--- src/rtl/mux_scan_pkg.sv ---
// Shared state encoding and defaults for the mux scan sampler.
// Optional parity output is enabled with MUX_SCAN_SAMPLER_PARITY_EN.
package mux_scan_pkg;

    localparam int DEF_SEL_W  = 3;
    localparam int DEF_SETTLE = 1;
    localparam int CNT_W      = 4;

    typedef enum logic [1:0] {
        ST_IDLE   = 2'd0,
        ST_SETTLE = 2'd1,
        ST_SAMPLE = 2'd2,
        ST_HOLD   = 2'd3
    } state_t;

endpackage

--- src/rtl/mux_scan_capture.sv ---
// N-bit capture register: writes one sampled bit per strobe, loads the
// finished word to the output. Parity with MUX_SCAN_SAMPLER_PARITY_EN.
module mux_scan_capture
    import mux_scan_pkg::*;
#(
    parameter int SEL_W = DEF_SEL_W
) (
    input  logic                    clk,
    input  logic                    rst_n,
    input  logic                    wr,
    input  logic [SEL_W-1:0]        idx,
    input  logic                    bit_in,
    input  logic                    load,
`ifdef MUX_SCAN_SAMPLER_PARITY_EN
    output logic                    parity,
`endif
    output logic [(2**SEL_W)-1:0]   word
);

    localparam int N = 2**SEL_W;

    logic [N-1:0] shift_q;
    logic [N-1:0] shift_d;

    always_comb begin
        shift_d = shift_q;
        if (wr) begin
            shift_d[idx] = bit_in;
        end
    end

    // The loaded word includes the bit written on the same edge.
    always_ff @(posedge clk or negedge rst_n) begin
        if (!rst_n) begin
            shift_q <= '0;
            word    <= '0;
        end else begin
            shift_q <= shift_d;
            if (load) begin
                word <= shift_d;
            end
        end
    end

`ifdef MUX_SCAN_SAMPLER_PARITY_EN
    always_ff @(posedge clk or negedge rst_n) begin
        if (!rst_n) begin
            parity <= 1'b0;
        end else if (load) begin
            parity <= ^shift_d;
        end
    end
`endif

endmodule

--- src/rtl/mux_scan_sampler.sv ---
// Scans a 2**SEL_W:1 mux, samples iY after SETTLE cycles, emits a word.
// Optional oParity output is enabled with MUX_SCAN_SAMPLER_PARITY_EN.
module mux_scan_sampler
    import mux_scan_pkg::*;
#(
    parameter int SEL_W  = DEF_SEL_W,
    parameter int SETTLE = DEF_SETTLE
) (
    input  logic                    iCLK,
    input  logic                    iRST_n,
    input  logic                    iStart,
    output logic [SEL_W-1:0]        oSel,
    input  logic                    iY,
    output logic [(2**SEL_W)-1:0]   oData,
    output logic                    oValid,
    input  logic                    iReady,
`ifdef MUX_SCAN_SAMPLER_PARITY_EN
    output logic                    oParity,
`endif
    output logic                    oBusy
);

    localparam int N = 2**SEL_W;
    localparam logic [SEL_W-1:0] SEL_LAST = SEL_W'(N - 1);
    localparam logic [CNT_W-1:0] CNT_LAST =
        CNT_W'((SETTLE > 0) ? SETTLE - 1 : 0);
    localparam state_t ST_FIRST =
        (SETTLE == 0) ? ST_SAMPLE : ST_SETTLE;

    state_t           state_q, state_d;
    logic [SEL_W-1:0] sel_q, sel_d;
    logic [CNT_W-1:0] cnt_q, cnt_d;
    logic             valid_q, valid_d;
    logic             busy_q, busy_d;
    logic             cap_wr;
    logic             cap_load;

    always_ff @(posedge iCLK or negedge iRST_n) begin
        if (!iRST_n) begin
            state_q <= ST_IDLE;
            sel_q   <= '0;
            cnt_q   <= '0;
            valid_q <= 1'b0;
            busy_q  <= 1'b0;
        end else begin
            state_q <= state_d;
            sel_q   <= sel_d;
            cnt_q   <= cnt_d;
            valid_q <= valid_d;
            busy_q  <= busy_d;
        end
    end

    always_comb begin
        state_d  = state_q;
        sel_d    = sel_q;
        cnt_d    = cnt_q;
        valid_d  = valid_q;
        busy_d   = busy_q;
        cap_wr   = 1'b0;
        cap_load = 1'b0;
        unique case (state_q)
            ST_IDLE: begin
                if (iStart) begin
                    sel_d   = '0;
                    cnt_d   = '0;
                    busy_d  = 1'b1;
                    state_d = ST_FIRST;
                end
            end
            ST_SETTLE: begin
                if (cnt_q == CNT_LAST) begin
                    cnt_d   = '0;
                    state_d = ST_SAMPLE;
                end else begin
                    cnt_d = cnt_q + CNT_W'(1);
                end
            end
            ST_SAMPLE: begin
                cap_wr = 1'b1;
                if (sel_q == SEL_LAST) begin
                    cap_load = 1'b1;
                    valid_d  = 1'b1;
                    busy_d   = 1'b0;
                    sel_d    = '0;
                    state_d  = ST_HOLD;
                end else begin
                    sel_d   = sel_q + SEL_W'(1);
                    state_d = ST_FIRST;
                end
            end
            ST_HOLD: begin
                // A start on the accept edge chains straight into a new scan.
                if (iReady) begin
                    valid_d = 1'b0;
                    if (iStart) begin
                        sel_d   = '0;
                        cnt_d   = '0;
                        busy_d  = 1'b1;
                        state_d = ST_FIRST;
                    end else begin
                        state_d = ST_IDLE;
                    end
                end
            end
            default: begin
                state_d = ST_IDLE;
            end
        endcase
    end

    mux_scan_capture #(
        .SEL_W (SEL_W)
    ) u_capture (
        .clk    (iCLK),
        .rst_n  (iRST_n),
        .wr     (cap_wr),
        .idx    (sel_q),
        .bit_in (iY),
        .load   (cap_load),
`ifdef MUX_SCAN_SAMPLER_PARITY_EN
        .parity (oParity),
`endif
        .word   (oData)
    );

    assign oSel   = sel_q;
    assign oValid = valid_q;
    assign oBusy  = busy_q;

endmodule

--- config.mk ---
export PLATFORM = ihp-sg13g2
export DESIGN_NAME = mux_scan_sampler
export DESIGN_NICKNAME = d
export VERILOG_FILES = /design/src/rtl/mux_scan_pkg.sv /design/src/rtl/mux_scan_capture.sv /design/src/rtl/mux_scan_sampler.sv
export SDC_FILE = /design/constraint.sdc
export NUM_CORES = 1
export LEC_CHECK = 0
export CORE_UTILIZATION = 54
export DETAILED_ROUTE_END_ITERATION = 10
export DONT_BUFFER_PORTS = 1
export GPL_ROUTABILITY_DRIVEN = 0
export PLACE_DENSITY = 0.86
export SLEW_MARGIN = 20
export SYNTH_ARGS = -nofsm -noshare
export SYNTH_HDL_FRONTEND = slang
export SYNTH_SLANG_ARGS = --single-unit
--- constraint.sdc ---
create_clock -name iCLK -period 1.2 [get_ports iCLK]
set_clock_uncertainty 0.2 [all_clocks]
set_input_delay 0.12 -clock iCLK [delete_from_list [all_inputs] [get_ports iCLK]]
set_output_delay 0.12 -clock iCLK [all_outputs]
set_load 0.02 [all_outputs]
==> results.tsv, run 1 <==
metric	value	unit
status	finished, violations left	
failing checks	hold timing	
required time worst endpoint	1090	ps
crit-path max cell delay	240	ps
final net count	132	
first-pass GRT wire length	5.23	mm
Synth cell types	21	
CTS Root Buffer Type	buf_2	
Die X	99.0	um
row count	16	
wire per inst	25.4	um
Setup TNS Final	0	ps
Hold Crit Class	in2async	
VDD IR max	0.00686	V
Num CTS Buffers	5	
power per cell area	1010	nW/um2
Tapcell Cnt	0	
Setup crit start	state_q[0]$_DFFE_PN0P_	
crit start category	flip-flop	
total iterations of the first detailed-routing run	4	
post-synthesis sequential area ratio	0.575	
I/O pins	18	
n_diodes	0	
synth top area cells	dfrbpq_1 58%, mux2_1 12%, nor3_1 3.7%	
Die Area	9810	um2
Die Height	99.0	um
critical path, cell by cell	nand3b_1 -> or2_2 -> buf_4 -> mux2_1	
clk sinks	26	
total global routing overflow	0	
Max Slew Vio Count	0	
fraction of layout cells with a size suffix above 1	0.0787	
Post-DP Area	2230	um2
via/cell ratio	6.69	
period utilization	0.940	
Fin. Hold Viols	26	
Layout area overhead	6.31	%
Initial Util	0.578	
Synthesis Warnings	1	
WP data arrival	1010	ps
clock-pin slew on the worst setup and hold paths	80	ps
synthesized area per cell	19.9	um2
Least-Margin Pin Slew	248	ps
Mapped Nets	116	
final-report setup violation count	0	
design area	2350	um2
Critical Path Fanout Max	8	
gr usage total	0.0505	
CP max stage cell	dfrbpq_1	
RR Startpoint	state_q[0]$_DFFE_PN0P_	
Worst setup EP type	flip-flop	
postcts setup bufs	0	
port bufs	0	
Routed Antenna Nets	0	
Yosys top cell area share	0.575	
RSZ-0062 raised after global routing	false	
Post-DP HPWL	2.32	mm
Cell Area, Synth	2210	um2
most common cell after layout, fill and taps aside	dfrbpq_1	
Static Leak	104	nW
via count of the first global-routing pass	854	
largest net degree at the start of global routing	27	
Multi-input gate area	865	um2
initial antenna violation count	0	
Setup Crit Path Kind	reg2reg	
normalized max-slew margin	0.901	
DRT iter0 DRCs	46	
Finished Layout Cells	127	
Vias	849	
worst skew pair latency	210	ps
most frequent cells in the layout	25 x dfrbpq_1, 15 x mux2_1, 9 x nor3_1, 9 x buf_1, 8 x nand3_1	
Post-Synthesis Cells	111	
CTS tree	done	
flops & latches, synth	26	
core area	3830	um2
Final Routed Wirelength	3.23	mm
f_max	887	MHz
fin crit period	1130	ps
sequential cell area	1280	um2
Final Power	0.00237	W
CTS Buffer Depth	2	
Hold WS	-196	ps
max-fanout violation count	0	
drt drc	0	
Max Cap Viol	0	
H-tree depth	2	
dominant cell type by area after synthesis	dfrbpq_1	
placed insts	116	
Fillers	198	
Synth Flop Type	dfrbpq_1	
[cells in the mapped netlist (3+ instances only)]
master,n
nand3_1,8
nor2b_1,3
nand4_1,5
dfrbpq_1,26
buf_1,3
o21ai_1,4
nor2_1,3
nand2b_1,7
a21oi_1,6
mux2_1,15
nor3_1,9
nand2_1,7
[power by group]
group	switching [W]	internal [W]
Combinational	0.000243	0.000229
Clock	0.000170	0.0000888
Sequential	0.000158	0.00148
[layer usage]
layer	GRT usage	routed length, um
Metal5	0	0
Metal4	0	68
Metal3	0.0778	1420
Metal2	0.131	1750
[per-stage QoR]
| stage | setup WS (ps) | hold slack, ps | util |
|---|---|---|---|
| floorplan | 46.8 | 17.0 | - |
| global placement | 133 | 26.6 | 0.581 |
| detailed placement | 99.4 | 29.2 | 0.581 |
| CTS | 81.5 | -198 | 0.608 |
| global route | 1.00 | -228 | 0.614 |
| finish | 72.5 | -196 | 0.614 |
[layout make-up]
class | count | share of cell area
Clock buffer | 5 | 0.0193
Clock inverter | 2 | 0.00463
Inverter | 2 | 0.00463
Multi-Input combinational cell | 78 | 0.368
Sequential cell | 26 | 0.542
Timing Repair Buffer | 14 | 0.0617
[sequential cells by signal, summed over array words and instances (netlist names)]
name               flops
u_capture.word         8
state_q                2
u_capture.shift_q      7
oSel                   3
oValid                 1
oBusy                  1
cnt_q                  4
[timing repair]
item	4_1_cts	5_1_grt
endpoints found under the hold margin	41	32
endpoints found under the setup margin	0	1
hold buffers	3	1
resized for setup	0	1
[path summary, 6_finish.rpt]
path | slack (ps) | end | cells past startpoint
worst max-delay path | 70 | u_capture.word[6]$_DFFE_PN0P_ | 4
worst min-delay path | -200 | oBusy$_DFFE_PN0P_ | 0
worst max register to register | 70 | u_capture.word[6]$_DFFE_PN0P_ | 4
worst min register to register | 130 | u_capture.shift_q[5]$_DFF_PN0_ | 1
max in group asynchronous | 960 | u_capture.word[5]$_DFFE_PN0P_ | 0
min in group iCLK | 30 | cnt_q[1]$_DFFE_PN0P_ | 3
[critical path, delay by kind of cell (launching register included)]
kind          cells  cell delay, ps
flops             1             240
buf+inv           1             110
simple gates      2             310
mux               1             150
[cell families (layout without fill, tap and decap cells)]
group                  Yosys count  after routing  share of synthesized area
buffers and inverters            7             23                     0.0361
muxes                           15             15                      0.123
AOI/OAI and AO/OA               12             12                     0.0508
DFF                             26             26                      0.575
and+or+nand+nor                 51             51                      0.215
Power figures use the tool's default switching activity.
==> run 2, diff against run 1 <==
--- a/config.mk
+++ b/config.mk
@@ -10,6 +10,7 @@
 export DONT_BUFFER_PORTS = 1
 export GPL_ROUTABILITY_DRIVEN = 0
 export PLACE_DENSITY = 0.86
+export RECOVER_POWER = 100
 export SLEW_MARGIN = 20
 export SYNTH_ARGS = -nofsm -noshare
 export SYNTH_HDL_FRONTEND = slang
==> results.tsv, run 2 (same netlist as run 1, synthesis figures left out) <==
metric	value	unit	change
port bufs	0		unchanged
DRT iter0 DRCs	46		unchanged
final-report setup violation count	0		unchanged
Die Area	9810	um2	unchanged
total iterations of the first detailed-routing run	4		unchanged
Vias	850		+0.12%
Static Leak	104	nW	about the same
Reg2Reg Depth	4		unchanged
Gate power share	0.199		about the same
Post-DP Area	2230	um2	unchanged
design area	2350	um2	about the same
first-pass GRT wire length	5.23	mm	unchanged
Regs by FF count	u_capture.word: 8 flops, u_capture.shift_q: 7 flops, cnt_q: 4 flops		
Int Power	0.00180	W	-0.14%
CTS Buffer Depth	2		unchanged
CTS tree	done		
RSZ-0062 raised after global routing	false		
clock share of power	0.109		about the same
largest net degree at the start of global routing	27		unchanged
via count of the first global-routing pass	854		unchanged
Fin. Hold Viols	26		unchanged
Setup Crit Path Kind	reg2reg		
I/O pins	18		unchanged
CP delay by family, top	simple AND/OR/NAND/NOR gates		
Hold WS	-195	ps	+0.520 ps
H-tree depth	2		unchanged
via/cell ratio	6.69		+0.12%
Layout area overhead	6.23	%	about the same
n_diodes	0		unchanged
Setup crit start	state_q[0]$_DFFE_PN0P_		
drt drc	0		unchanged
max FFs per register	8		unchanged
Initial Util	0.578		unchanged
final net count	132		unchanged
Fillers	199		+0.51%
Worst setup EP type	flip-flop		
Num CTS Buffers	5		unchanged
CTS Root Buffer Type	buf_2		
switching power	0.000571	W	about the same
wire per inst	25.5	um	+0.25%
Hold Crit Class	in2async		
flop2flop setup slack	70	ps	about the same
VDD IR max	0.00681	V	-0.67%
Max Slew Vio Count	0		unchanged
Final Routed Wirelength	3.24	mm	+0.25%
Max Cap Viol	0		unchanged
status	finished, violations left		
Top reg by flops	u_capture.word		
most frequent cells in the layout	26 x dfrbpq_1, 15 x mux2_1, 9 x nor3_1, 9 x buf_1, 8 x nand3_1		
crit start category	flip-flop		
row count	16		unchanged
Least-Margin Pin Slew	248	ps	+0.00310 ps
critical path, cell by cell	nand3b_1 -> or2_2 -> buf_4 -> mux2_1		
Tapcell Cnt	0		unchanged
total global routing overflow	0		unchanged
CP max stage cell	dfrbpq_1		
share of power burned in registers	0.692		about the same
power per cell area	1010	nW/um2	about the same
crit-path max cell delay	240	ps	about the same
gr usage total	0.0505		unchanged
Critical Path Fanout Max	8		unchanged
most common cell after layout, fill and taps aside	dfrbpq_1		
R2R Path End	u_capture.word[6]$_DFFE_PN0P_		
Die Height	99.0	um	unchanged
core area	3830	um2	unchanged
worst skew pair latency	200	ps	about the same
RR Startpoint	state_q[0]$_DFFE_PN0P_		
Net Sw Frac	0.241		about the same
WP buf/inv	1		unchanged
fraction of layout cells with a size suffix above 1	0.0709		-0.00787
fin crit period	1130	ps	+0.164 ps
initial antenna violation count	0		unchanged
Post-DP HPWL	2.32	mm	unchanged
failing checks	hold timing		
max-fanout violation count	0		unchanged
Routed Antenna Nets	0		unchanged
clk sinks	26		unchanged
required time worst endpoint	1090	ps	about the same
Setup TNS Final	0	ps	unchanged
clock-pin slew on the worst setup and hold paths	70	ps	about the same
f_max	887	MHz	about the same
normalized max-slew margin	0.901		about the same
period utilization	0.940		about the same
WP data arrival	1010	ps	about the same
Die X	99.0	um	unchanged
run 2: per-layer routing:
| layer | GRT usage | routed length, um | up-vias | part of all wire |
|---|---|---|---|---|
| Metal1 | - | - | 447 | - |
| Metal3 | 0.0778 | 1420 | 14 | 0.44 |
| Metal5 | 0 | 0 | - | 0 |
| Metal4 | 0 | 68 | 0 | 0.021 |
| Metal2 | 0.131 | 1750 | 389 | 0.54 |
run 2: timing repair:
action | in CTS | in global routing
gates resized for setup | 0 | 1
setup endpoints to repair | 0 | 1
hold endpoints to repair | 41 | 32
setup buffers | 0 | 0
hold buffers | 3 | 1
run 2: cell type report:
class / count / area [um2] / share of cell area
clock buffers: 5 / 45.4 / 0.0193
clock inverters: 2 / 10.9 / 0.00463
inverters: 2 / 10.9 / 0.00463
multi-input cells: 78 / 865 / 0.368
flip-flops and latches: 26 / 1270 / 0.542
repair buffers: 14 / 145 / 0.0617
run 2: how the worst max path moves through the flow:
stage / depth (start not counted) / end
floorplan: 5 / u_capture.word[0]$_DFFE_PN0P_
global placement: 4 / u_capture.shift_q[1]$_DFF_PN0_
detailed placement: 4 / u_capture.word[6]$_DFFE_PN0P_
CTS: 4 / u_capture.word[0]$_DFFE_PN0P_
global route: 4 / oSel[2]$_DFFE_PN0P_
finish: 4 / u_capture.word[6]$_DFFE_PN0P_
run 2: power groups by stage:
stage                     clock network (W)  logic (W)  registers [W]
after floorplan                           0   0.000399        0.00168
after global placement                    0   0.000435        0.00166
after global routing               0.000301   0.000524        0.00166
final                              0.000258   0.000472        0.00164
after detailed placement                  0   0.000451        0.00167
after CTS                          0.000268   0.000463        0.00164
run 2: metrics by stage:
stage	worst slack, ps	power [W]	utilization	hold WS, ps	std cells
CTS	81.5	0.00237	0.608	-198	126
floorplan	46.8	0.00208	-	17.0	111
global placement	133	0.00210	0.581	26.6	116
detailed placement	99.4	0.00212	0.581	29.2	116
global route	1.13	0.00249	0.614	-228	127
finish	72.4	0.00237	0.614	-195	127
run 2: worst reg2reg max path: stages, from the launching register on:
cell and delay (ps):
dfrbpq_1 240, nand3b_1 140, or2_2 170, buf_4 110
mux2_1 150
==> run 3, diff against run 2 <==
==> constraint.sdc (replaced) <==
create_clock -name iCLK -period 1.2 [get_ports iCLK]
set_clock_uncertainty 0.2 [all_clocks]
set_input_delay 0.06 -clock iCLK [delete_from_list [all_inputs] [get_ports iCLK]]
set_output_delay 0.06 -clock iCLK [all_outputs]
set_load 0.02 [all_outputs]
==> results.tsv, run 3 (same netlist as run 1, synthesis figures left out) <==
metric	value	unit	change
fin crit period	1130	ps	+2.60 ps
via count of the first global-routing pass	849		-0.59%
Fillers	204		+2.5%
Final Power	0.00238	W	+0.51%
power per cell area	1000	nW/um2	-0.79%
DRT iter0 DRCs	46		unchanged
pre-CTS setup slack	99.4	ps	unchanged
n_diodes	0		unchanged
Initial Util	0.578		unchanged
Die Area	9810	um2	unchanged
CTS tree	done		
initial antenna violation count	0		unchanged
Routed Antenna Nets	0		unchanged
CTS Root Buffer Type	buf_2		
CP max stage cell	dfrbpq_1		
H-tree depth	2		unchanged
Regs by FF count	u_capture.word: 8 flops, u_capture.shift_q: 7 flops, cnt_q: 4 flops		
final net count	136		+3.0%
Reg2Reg Depth	4		unchanged
Die Height	99.0	um	unchanged
CTS Buffer Depth	2		unchanged
Tapcell Cnt	0		unchanged
Hold Path Sink	u_capture.shift_q[5]$_DFF_PN0_		
Max Cap Viol	0		unchanged
Max Slew Vio Count	0		unchanged
fraction of layout cells with a size suffix above 1	0.0763		+0.00547
via/cell ratio	6.68		-0.20%
most frequent cells in the layout	26 x dfrbpq_1, 15 x mux2_1, 12 x buf_1		
total iterations of the first detailed-routing run	4		unchanged
core area	3830	um2	unchanged
Top reg by flops	u_capture.word		
most common cell after layout, fill and taps aside	dfrbpq_1		
Hold Path Depth	1		
status	finished, final reports clean		
flop2flop setup slack	70	ps	about the same
critical path, cell by cell	nand3b_1 -> or2_2 -> buf_4 -> mux2_1		
port bufs	0		unchanged
Critical Path Fanout Max	8		unchanged
clk sinks	26		unchanged
f_max	885	MHz	-0.23%
gr usage total	0.0503		-0.000220
R2R Path End	u_capture.word[6]$_DFFE_PN0P_		
Hold WS	126	ps	+322 ps
max FFs per register	8		unchanged
total global routing overflow	0		unchanged
Setup Crit Path Kind	reg2reg		
required time worst endpoint	1090	ps	about the same
Layout area overhead	7.62	%	
Vias	875		+2.9%
VDD IR max	0.00696	V	+2.2%
RSZ-0062 raised after global routing	false		
Setup TNS Final	0	ps	unchanged
Post-DP HPWL	2.32	mm	unchanged
Static Leak	101	nW	-2.9%
worst skew pair latency	210	ps	about the same
crit start category	flip-flop		
Final Routed Wirelength	3.27	mm	+0.99%
I/O pins	18		unchanged
period utilization	0.942		+0.00217
hold_sp	u_capture.shift_q[5]$_DFF_PN0_		
Fin. Hold Viols	0		-100%
placed insts	116		unchanged
largest net degree at the start of global routing	27		unchanged
postcts setup bufs	0		unchanged
Hold Crit Class	reg2reg		
Die X	99.0	um	unchanged
final-report setup violation count	0		unchanged
first-pass GRT wire length	5.22	mm	-0.27%
clock-pin slew on the worst setup and hold paths	70	ps	about the same
Num CTS Buffers	5		unchanged
max-fanout violation count	0		unchanged
PnR worst setup slack	69.8	ps	-2.60 ps
Least-Margin Pin Slew	247	ps	-1.27 ps
row count	16		unchanged
crit-path max cell delay	240	ps	about the same
normalized max-slew margin	0.902		about the same
RR Startpoint	state_q[0]$_DFFE_PN0P_		
wire per inst	24.9	um	-2.1%
Finished Layout Cells	131		+3.1%
drt drc	0		unchanged
WP data arrival	1020	ps	about the same
Worst setup EP type	flip-flop		
==> run 3: changes by cell type in the layout (fill, tap and decap cells not counted), sizes merged <==
cell | before | now
buf | 15 | 19
==> run 3: where the power goes <==
part           switching (W)  internal [W]
logic               0.000253      0.000231
clock network       0.000171     0.0000888
registers           0.000157       0.00148
==> run 3: layout make-up <==
class | instances | area (um2) | share of cell area
flip-flops and latches | 26 | 1270 | 0.535
multi-input cells | 78 | 865 | 0.363
repair buffers | 18 | 176 | 0.0739
clock buffers | 5 | 45.4 | 0.0190
clock inverters | 2 | 10.9 | 0.00457
inverters | 2 | 10.9 | 0.00457
==> run 3: how the worst max path moves through the flow <==
stage,cells after the start,start,to,slack (ps)
2_1_floorplan,5,oSel[0]$_DFFE_PN0P_,u_capture.word[0]$_DFFE_PN0P_,50
3_3_place_gp,4,state_q[1]$_DFFE_PN0P_,u_capture.shift_q[1]$_DFF_PN0_,130
3_5_place_dp,4,state_q[0]$_DFFE_PN0P_,u_capture.word[6]$_DFFE_PN0P_,100
4_1_cts,1,iRST_n,u_capture.word[3]$_DFFE_PN0P_,10
5_1_grt,4,oSel[0]$_DFFE_PN0P_,oSel[2]$_DFFE_PN0P_,1
6_report,4,state_q[0]$_DFFE_PN0P_,u_capture.word[6]$_DFFE_PN0P_,70
==> run 3: what timing repair did <==
| item | in CTS | in global routing |
|---|---|---|
| hold endpoints to repair | 45 | 0 |
| gates resized for setup | 0 | 2 |
| hold buffers | 4 | 0 |
| setup endpoints to repair | 0 | 10 |
==> run 3: worst max-delay path: cells and delay by family (launching register included) <==
kind | cells | cell delay, ps
mux | 1 | 140
flops | 1 | 240
simple gates | 2 | 310
buf+inv | 1 | 110
==> run 3: metal layers <==
metal / share of wire / routed length (um) / GRT usage / up-vias
Metal3: 0.44 / 1420 / 0.0763 / 28
Metal2: 0.53 / 1750 / 0.132 / 390
Metal1: - / - / - / 457
Metal5: 0 / 0 / 0 / -
Metal4: 0.030 / 97 / 0 / 0
==> run 3: metrics by stage <==
stage | utilization | area [um2]
after floorplan | - | 2220
after global placement | 0.581 | 2230
after detailed placement | 0.581 | 2230
after CTS | 0.613 | 2350
after global routing | 0.622 | 2380
final | 0.622 | 2380
